[config.mk]
export PLATFORM = asap7
export DESIGN_NAME = seg7_scan_reader
export DESIGN_NICKNAME = d
export VERILOG_FILES = /design/src/rtl/seg7_scan_reader.sv
export SDC_FILE = /design/constraint.sdc
export NUM_CORES = 1
export LEC_CHECK = 0
export BUFFER_PORTS_ARGS = -buffer_cell BUFx4_ASAP7_75t_R
export CAP_MARGIN = 15
export CORE_MARGIN = 3
export CORE_UTILIZATION = 55
export CORNER = TC
export DETAILED_ROUTE_END_ITERATION = 16
export PLACE_DENSITY = 0.79
export SLEW_MARGIN = 20
export SYNTH_ARGS = -nofsm -noshare
export SYNTH_HDL_FRONTEND = slang
export SYNTH_SLANG_ARGS = --single-unit
[constraint.sdc]
# times in ps, capacitances in fF
create_clock -name clk -period 440 [get_ports clk]
set_input_delay 88 -clock clk [delete_from_list [all_inputs] [get_ports clk]]
set_output_delay 88 -clock clk [all_outputs]
set_load 5 [all_outputs]
[src/rtl/seg7_scan_reader.sv]
// seg7_scan_reader: receive side of the multiplexed 7-segment display bus.
// Samples anode selects and active-low segment lines, accepts a digit once
// the bus has been stable for STABLE_CYC edges, decodes it back into a
// 4-bit value and tracks frame completion across all DIGITS positions.
// Optional macro SEG7_HEX_DECODE_EN: also recognise the A-F patterns.
module seg7_scan_reader #(
  parameter int DIGITS     = 8,
  parameter int STABLE_CYC = 4
) (
  input  logic                  clk,
  input  logic                  rst,
  input  logic [DIGITS-1:0]     an_in,
  input  logic [7:0]            seg_in,
  output logic [4*DIGITS-1:0]   digits,
  output logic [DIGITS-1:0]     dp_out,
  output logic [DIGITS-1:0]     valid_mask,
  output logic [DIGITS-1:0]     blank_mask,
  output logic                  frame_valid,
  output logic                  err
);

  typedef enum logic [1:0] {
    IDLE   = 2'd0,
    SETTLE = 2'd1,
    HELD   = 2'd2
  } state_t;

  localparam logic [7:0] LAST_CNT = 8'(STABLE_CYC - 1);

  state_t                r_state;
  logic [7:0]            r_cnt;
  logic [DIGITS+7:0]     r_s_q;
  logic [DIGITS-1:0]     r_seen;
  logic [4*DIGITS-1:0]   r_digits;
  logic [DIGITS-1:0]     r_dp;
  logic [DIGITS-1:0]     r_valid;
  logic [DIGITS-1:0]     r_blank;
  logic                  r_frame;
  logic                  r_err;

  logic [DIGITS-1:0]     w_sel;
  logic                  w_match;
  logic                  w_single;
  logic                  w_multi;
  logic                  w_dec_ok;
  logic                  w_blank;
  logic [3:0]            w_dec_val;
  logic [DIGITS-1:0]     w_seen_next;

  // Anode qualification: one-hot-low selects a position, multi-hot is an error
  always_comb begin
    w_sel       = ~an_in;
    w_match     = ({an_in, seg_in} == r_s_q);
    w_single    = (w_sel != '0) && ((w_sel & (w_sel - DIGITS'(1))) == '0);
    w_multi     = (w_sel != '0) && !w_single;
    w_seen_next = r_seen | w_sel;
  end

  // Segment pattern decode for seg_in[6:0]
  always_comb begin
    w_dec_ok  = 1'b1;
    w_blank   = 1'b0;
    w_dec_val = 4'd0;
    case (seg_in[6:0])
      7'h40: w_dec_val = 4'd0;
      7'h79: w_dec_val = 4'd1;
      7'h24: w_dec_val = 4'd2;
      7'h30: w_dec_val = 4'd3;
      7'h19: w_dec_val = 4'd4;
      7'h12: w_dec_val = 4'd5;
      7'h02: w_dec_val = 4'd6;
      7'h78: w_dec_val = 4'd7;
      7'h00: w_dec_val = 4'd8;
      7'h10: w_dec_val = 4'd9;
`ifdef SEG7_HEX_DECODE_EN
      7'h08: w_dec_val = 4'd10;
      7'h03: w_dec_val = 4'd11;
      7'h46: w_dec_val = 4'd12;
      7'h21: w_dec_val = 4'd13;
      7'h06: w_dec_val = 4'd14;
      7'h0E: w_dec_val = 4'd15;
`endif
      7'h7F: begin
        w_dec_ok = 1'b0;
        w_blank  = 1'b1;
      end
      default: w_dec_ok = 1'b0;
    endcase
  end

  // Stability FSM, capture into per-position registers and frame tracking
  always_ff @(posedge clk) begin
    if (!rst) begin
      r_state  <= IDLE;
      r_cnt    <= '0;
      r_s_q    <= '1;
      r_seen   <= '0;
      r_digits <= '0;
      r_dp     <= '0;
      r_valid  <= '0;
      r_blank  <= '0;
      r_frame  <= 1'b0;
      r_err    <= 1'b0;
    end else begin
      r_s_q   <= {an_in, seg_in};
      r_frame <= 1'b0;
      r_err   <= 1'b0;
      if (!w_match) begin
        r_cnt   <= 8'd1;
        r_state <= w_single ? SETTLE : IDLE;
        if (w_multi) r_err <= 1'b1;
      end else begin
        case (r_state)
          SETTLE: begin
            r_cnt <= r_cnt + 8'd1;
            if (r_cnt == LAST_CNT) begin
              r_state <= HELD;
              for (int unsigned i = 0; i < DIGITS; i++) begin
                if (w_sel[i]) begin
                  r_dp[i] <= ~seg_in[7];
                  if (w_dec_ok) begin
                    r_digits[4*i +: 4] <= w_dec_val;
                    r_valid[i]         <= 1'b1;
                    r_blank[i]         <= 1'b0;
                  end else begin
                    r_valid[i] <= 1'b0;
                    r_blank[i] <= w_blank;
                  end
                end
              end
              if (!w_dec_ok && !w_blank) r_err <= 1'b1;
              if (w_seen_next == '1) begin
                r_frame <= 1'b1;
                r_seen  <= '0;
              end else begin
                r_seen <= w_seen_next;
              end
            end
          end
          HELD:    r_state <= HELD;
          default: r_state <= IDLE;
        endcase
      end
    end
  end

  assign digits      = r_digits;
  assign dp_out      = r_dp;
  assign valid_mask  = r_valid;
  assign blank_mask  = r_blank;
  assign frame_valid = r_frame;
  assign err         = r_err;

endmodule

==> results of run 1 <==
## worst register-to-register path, stage by stage (launching register included)
cell	delay [ps]
DFFHQNx1	73
AND4x1	36
AND4x1	42
NAND2x1	49
OR4x1	75
OR2x2	39
AO32x1	32
## metrics by stage
| stage | cell area [µm²] | hold WS (ps) | utilization | cells |
|---|---|---|---|---|
| 6_report | 72.03 | 44.01 | 0.6667 | 611 |
| 2_1_floorplan | 61.34 | 50.45 | - | 463 |
| 5_1_grt | 72.03 | 39.58 | 0.6667 | 611 |
| 3_5_place_dp | 69.65 | 52.63 | 0.6447 | 595 |
| 4_1_cts | 72.03 | 43.42 | 0.6667 | 611 |
| 3_3_place_gp | 69.65 | 52.21 | 0.6447 | 595 |
## state kept, by name (all words and copies together) (netlist names)
| signal | count |
|---|---|
| frame_valid | 1 |
| valid_mask | 8 |
| err | 1 |
| r_state | 2 |
| r_s_q | 16 |
| blank_mask | 8 |
| dp_out | 8 |
| r_cnt | 8 |
| digits | 32 |
| r_seen | 8 |
## per-layer routing
layer,share of wire,track usage,vias up
M7,0,0,-
M6,0,0,0
M5,0.052,0.02650,0
M4,0.15,0.03727,51
M3,0.46,0.1119,308
M2,0.34,0.1268,2339
M1,-,-,1705
## power by group through the flow
stage / combinational [µW] / sequential (µW) / clock, µW
after floorplan: 25.1 / 259 / 0
after global placement: 33.2 / 259 / 0
after detailed placement: 33.4 / 259 / 0
after CTS: 33.6 / 248 / 186
after global routing: 35.2 / 248 / 193
final: 33.7 / 248 / 185
## cell type report
cell class	count	area share
Clock inverter	1	0.001619
Tap cell	76	0.03077
Clock buffer	15	0.03138
Multi-Input combinational cell	269	0.4026
Timing Repair Buffer	81	0.1144
Sequential cell	92	0.3725
Inverter	77	0.04676
## placed cells by master, fill, tap and decap left out, drive strengths merged, types with 3 or more instances in the layout
master / netlist / routed
BUF: 25 / 96
DFFHQN: 92 / 92
INV: 77 / 78
NAND2: 43 / 43
OA211: 41 / 41
AO21: 30 / 30
AND3: 21 / 21
XNOR2: 19 / 19
OR4: 19 / 19
AOI21: 16 / 16
NOR2: 15 / 15
OR2: 10 / 10
AO32: 10 / 10
AND4: 8 / 8
AND2: 6 / 6
OR3: 5 / 5
XOR2: 5 / 5
AO22: 5 / 5
OR5: 3 / 3
AND5: 3 / 3
## worst paths after layout
| check | start | end | cells past startpoint |
|---|---|---|---|
| min | seg_in[0] | r_s_q[0]$_SDFF_PN1_ | 3 |
| max | r_cnt[3]$_SDFFE_PN0P_ | digits[1]$_SDFFE_PN0P_ | 6 |
| min reg2reg | r_seen[1]$_SDFFE_PN0P_ | r_seen[1]$_SDFFE_PN0P_ | 1 |
| max reg2reg | r_cnt[3]$_SDFFE_PN0P_ | digits[1]$_SDFFE_PN0P_ | 6 |
## logic make-up (layout without fill, tap and decap cells)
kind of cell | count (synthesis) | in the layout
flip-flops | 92 | 92
adder cells (fa/ha/maj) | 2 | 2
buffers and inverters | 102 | 174
AO/OA/AOI/OAI | 109 | 109
XOR/XNOR | 24 | 24
AND/OR/NAND/NOR | 134 | 134
==> metrics.txt, run 1 <==
status completed; crit path max fanout 17; Final Skew 6.910 ps; ant diodes 0; CP cell instances AND4x1 > AND4x1 > NAND2x1 > OR4x1 > OR2x2 > AO32x1; Avg Cell Area, Syn 0.1325 µm²; DR WL M3 656 µm; RSZ-0062 raised after global routing false; Max-cap violations 0; Overall Power 466.7 µW; delay-heaviest family, CP simple AND/OR/NAND/NOR gates; Fin. Hold Viols 0; area share of and/or/nand/nor cells after synthesis 0.2035; share of layout cells above drive strength 1 0.4000; main combinational cell family by area after synthesis simple AND/OR/NAND/NOR gates; Post-CTS Setup Inserts 0; IO Pins 76; most frequent cells after synthesis 92 x DFFHQNx1, 77 x INVx1, 43 x NAND2x1; Root Buffer Master BUFx2; HP Class primary input to flip-flop; Max VDD drop 4.201 mV; register area share after synthesis 0.4374; Max Freq 2.919 GHz; Synth area leader DFFHQNx1; WS Path Type flip-flop to flip-flop; Pins Over Slew Limit 0; TritonCTS clock tree built; drt first-iter violations 118; synth unique cells 31; Num CTS Buffers 9; area growth from synthesis to layout 17.42%; xor and xnor area share after synthesis 0.06323; Worst Path Arrival 414 ps; largest net degree at the start of global routing 66; clk slew on worst S/H paths 46 ps; FF/Latch Area 26.83 µm²; CP max stage delay 73 ps; Vias/cell 7.206; P_sw 105.9 µW; Seq pwr share 0.531; Adder-Cell Fraction of Synth Area 0.004279; footprint of the multi-input gates 29.00 µm²; Worst-Skew Late Latency 69 ps; clock power share 0.397; num rows 38; antenna viol nets, final 0; Least-Margin Pin Slew 121.6 ps; M4 routed WL 215 µm; hold buffers post-CTS 0; top_reg_cell synth DFFHQNx1; total negative slack 0 ps; port bufs 75; Synth Net Count 481; P_leak 0.07298 µW; most frequent cell after synthesis DFFHQNx1; CP Capture Type flip-flop; Sw Ratio 0.2268; nets 548; main area contributors after synthesis DFFHQNx1 44%, OA211x2 7.8%, NAND2x1 6.1%; Reg2Reg Setup Slack 97 ps; routed length on M2 487 µm; Combinational Power Share 0.072; First-pass DRT Iterations 4; detailed placement HPWL 1.072 mm; setup ws final 97.45 ps; first-pass GRT wire length 2.197 mm; total power per unit cell area 6480 mW/mm²; die area 274.2 µm²; die span in y 16.56 µm; cts repair resizes 0; aggregate global-route resource usage 0.06155; ys async rst share 0; total gr overflow 0; Vias 4403; wirelength, routed 1.434 mm; htree depth 3; Slowest cell on crit path DFFHQNx1; Die W 16.56 µm; Final setup viols 0; Cell Area, Synth 61.34 µm²; pre-CTS setup slack 36.99 ps; Initial Utilization 0.5677; internal power 360.8 µW; Slew HR 0.6200; Most common cell on crit path AND4x1; synth warn 1; Max Root-Sink Buffers 2; Period minus WS final 342.6 ps; Post-Synthesis Cells 463; CTS sink cnt 92; CP bufs+invs 0; Fill cells 587; Worst setup SP type flip-flop; FF+latch count, synth 92; Synth top area share 0.4374; vias in the first global route 4015; complex-gate fraction of the synthesized area 0.2018; worst path required time 511 ps; RD Place Congestion 0.5601; core area 108.0 µm²; Wirelength per Cell 2.347 µm; Final Cycle Share 0.7785; drc violations 0
Power figures use the tool's default switching activity.
==> run 2, diff against run 1 <==
Clock period 440 ps to 320 ps, I/O delays scaled along.
==> run 2 against run 1 <==
Effect of this change: the run now ends with negative setup slack unresolved; first-iteration DRC count up 16%; non-clock buffer count up 46; via count up 5.1%; total power up 25%; sequential share of layout area down 1.8 points; clock-buffer cell count down 4; hold slack worse by 20 ps; critical path depth up 1; critical endpoint is now digits[29]$_SDFFE_PN0P_.
==> metrics.txt, run 2 (synthesis results as in run 1) <==
Period minus WS final 331.0 ps (was 342.6 ps); first-pass GRT wire length 2.282 mm (was 2.197 mm); Num CTS Buffers 9 (unchanged); Least-Margin Pin Slew 91.55 ps (was 121.6 ps); die span in y 16.56 µm (unchanged); Root Buffer Master BUFx2 (unchanged); Max VDD drop 4.352 mV (was 4.201 mV); share of layout cells above drive strength 1 0.4552 (was 0.4000); CP bufs+invs 1 (was 0); num rows 38 (unchanged); delay-heaviest family, CP simple AND/OR/NAND/NOR gates (unchanged); total power per unit cell area 7709 mW/mm² (was 6480 mW/mm²); drt first-iter violations 137 (was 118); RD Place Congestion 0.5573 (was 0.5601); HP Class primary input to flip-flop (unchanged); area growth from synthesis to layout 23.39% (was 17.42%); Wirelength per Cell 2.236 µm (was 2.347 µm); WS Path Type flip-flop to flip-flop (unchanged); Initial Utilization 0.5677 (unchanged); crit path max fanout 18 (was 17); Worst Path Arrival 403 ps (was 414 ps); max FFs per register 32 (unchanged); First-pass DRT Iterations 4 (unchanged); nets 594 (was 548); core area 108.0 µm² (unchanged); RSZ-0062 raised after global routing true (was false); Fill cells 569 (was 587); largest net degree at the start of global routing 51 (was 66); htree depth 3 (unchanged); vias in the first global route 4348 (was 4015); die area 274.2 µm² (unchanged); drc violations 0 (unchanged); wirelength, routed 1.467 mm (was 1.434 mm); Max Freq 3.021 GHz (was 2.919 GHz); Final setup viols 59 (was 0); Fin. Hold Viols 0 (unchanged); Slew HR 0.7139 (was 0.6200); antenna viol nets, final 0 (unchanged); ant diodes 0 (unchanged); CP cell instances XNOR2x2 > OR4x1 > OR5x1 > BUFx6f > OR4x1 > OR2x2 > AO32x1 (was AND4x1 > AND4x1 > NAND2x1 > OR4x1 > OR2x2 > AO32x1); Slowest cell on crit path DFFHQNx1 (unchanged); Worst setup SP type flip-flop (unchanged); P_leak 0.08008 µW (was 0.07298 µW); total negative slack -363.4 ps (was 0 ps); Final Skew 6.929 ps (was 6.910 ps); status finished with violations (was completed); worst path required time 392 ps (was 511 ps); port bufs 75 (unchanged); Die W 16.56 µm (unchanged); CP max stage delay 62 ps (was 73 ps); clk slew on worst S/H paths 44 ps (was 46 ps); Worst Hold Margin 24.25 ps (was 44.01 ps); TritonCTS clock tree built (unchanged); Final Cycle Share 1.034 (was 0.7785); failing checks negative setup slack; most frequent cells in the layout 92 x DFFHQNx1, 77 x INVx1, 75 x BUFx4 (unchanged); aggregate global-route resource usage 0.06341 (was 0.06155); Max-cap violations 0 (unchanged); CP Capture Type flip-flop (unchanged); Max Root-Sink Buffers 2 (unchanged); total gr overflow 0 (unchanged); Most common cell on crit path OR4x1 (was AND4x1); Vias 4628 (was 4403); detailed placement HPWL 1.119 mm (was 1.072 mm); placed cell count 634 (was 595); Vias/cell 7.055 (was 7.206); CTS sink cnt 92 (unchanged); IO Pins 76 (unchanged); setup ws final -11.02 ps (was 97.45 ps); leading cell type in the layout, fill and taps excluded DFFHQNx1 (unchanged); Worst-Skew Late Latency 70 ps (was 69 ps); final non-filler cell total 656 (was 611); Pins Over Slew Limit 0 (unchanged)
-- run 2: worst paths after layout --
path,start,end,slack (ps),cells after the start
max,r_s_q[14]$_SDFF_PN1_,digits[29]$_SDFFE_PN0P_,-11,7
min,seg_in[3],r_s_q[3]$_SDFF_PN1_,24,2
max reg2reg,r_s_q[14]$_SDFF_PN1_,digits[29]$_SDFFE_PN0P_,-11,7
min reg2reg,r_seen[1]$_SDFFE_PN0P_,r_seen[1]$_SDFFE_PN0P_,51,1
-- run 2: repair_timing --
action,4_1_cts,5_1_grt
setup endpoints to repair,56,71
setup buffers,6,1
pin swaps,10,7
resized for setup,3,2
hold buffers,0,0
endpoints found under the hold margin,0,0
-- run 2: metrics by stage --
stage | setup WS, ps | instance area [µm²] | util | power, µW
CTS | -12.04 | 75.52 | 0.6991 | 583.0
global route | -18.56 | 75.68 | 0.7005 | 596.2
global placement | -41.89 | 73.41 | 0.6795 | 408.8
finish | -11.02 | 75.68 | 0.7005 | 583.4
floorplan | -18.07 | 61.82 | - | 391.4
detailed placement | -44.03 | 73.41 | 0.6795 | 409.1
-- run 2: power by group --
part	leakage, µW	switching [µW]	internal (µW)
registers	0.0202	1.78	339
logic	0.0580	27.3	26.2
clock network	0.00186	120	69.5
-- run 2: worst reg2reg max path: cells and delay by family (launching register included) --
family	cells	stage delay, ps
AOI/OAI and AO/OA	1	32
xor gates and xnor gates	1	37
buffers and inverters	1	28
DFF	1	62
and+or+nand+nor	4	175
-- run 2: layout make-up --
type,instances,area [µm²],share of cell area
multi-input combinational,269,29.12,0.3847
sequential,92,26.83,0.3545
timing repair buffer,127,12.61,0.1666
inverter,77,3.368,0.04450
tap,76,2.216,0.02928
clock buffer,11,1.166,0.01541
clock inverter,4,0.3791,0.005009
-- run 2: metal layers --
metal / track usage / share of wire / wire [µm]
M5: 0.02480 / 0.045 / 66
M7: 0 / 0 / 0
M2: 0.1354 / 0.35 / 511
M4: 0.03141 / 0.14 / 200
M6: 0 / 0 / 0
M3: 0.1184 / 0.47 / 688
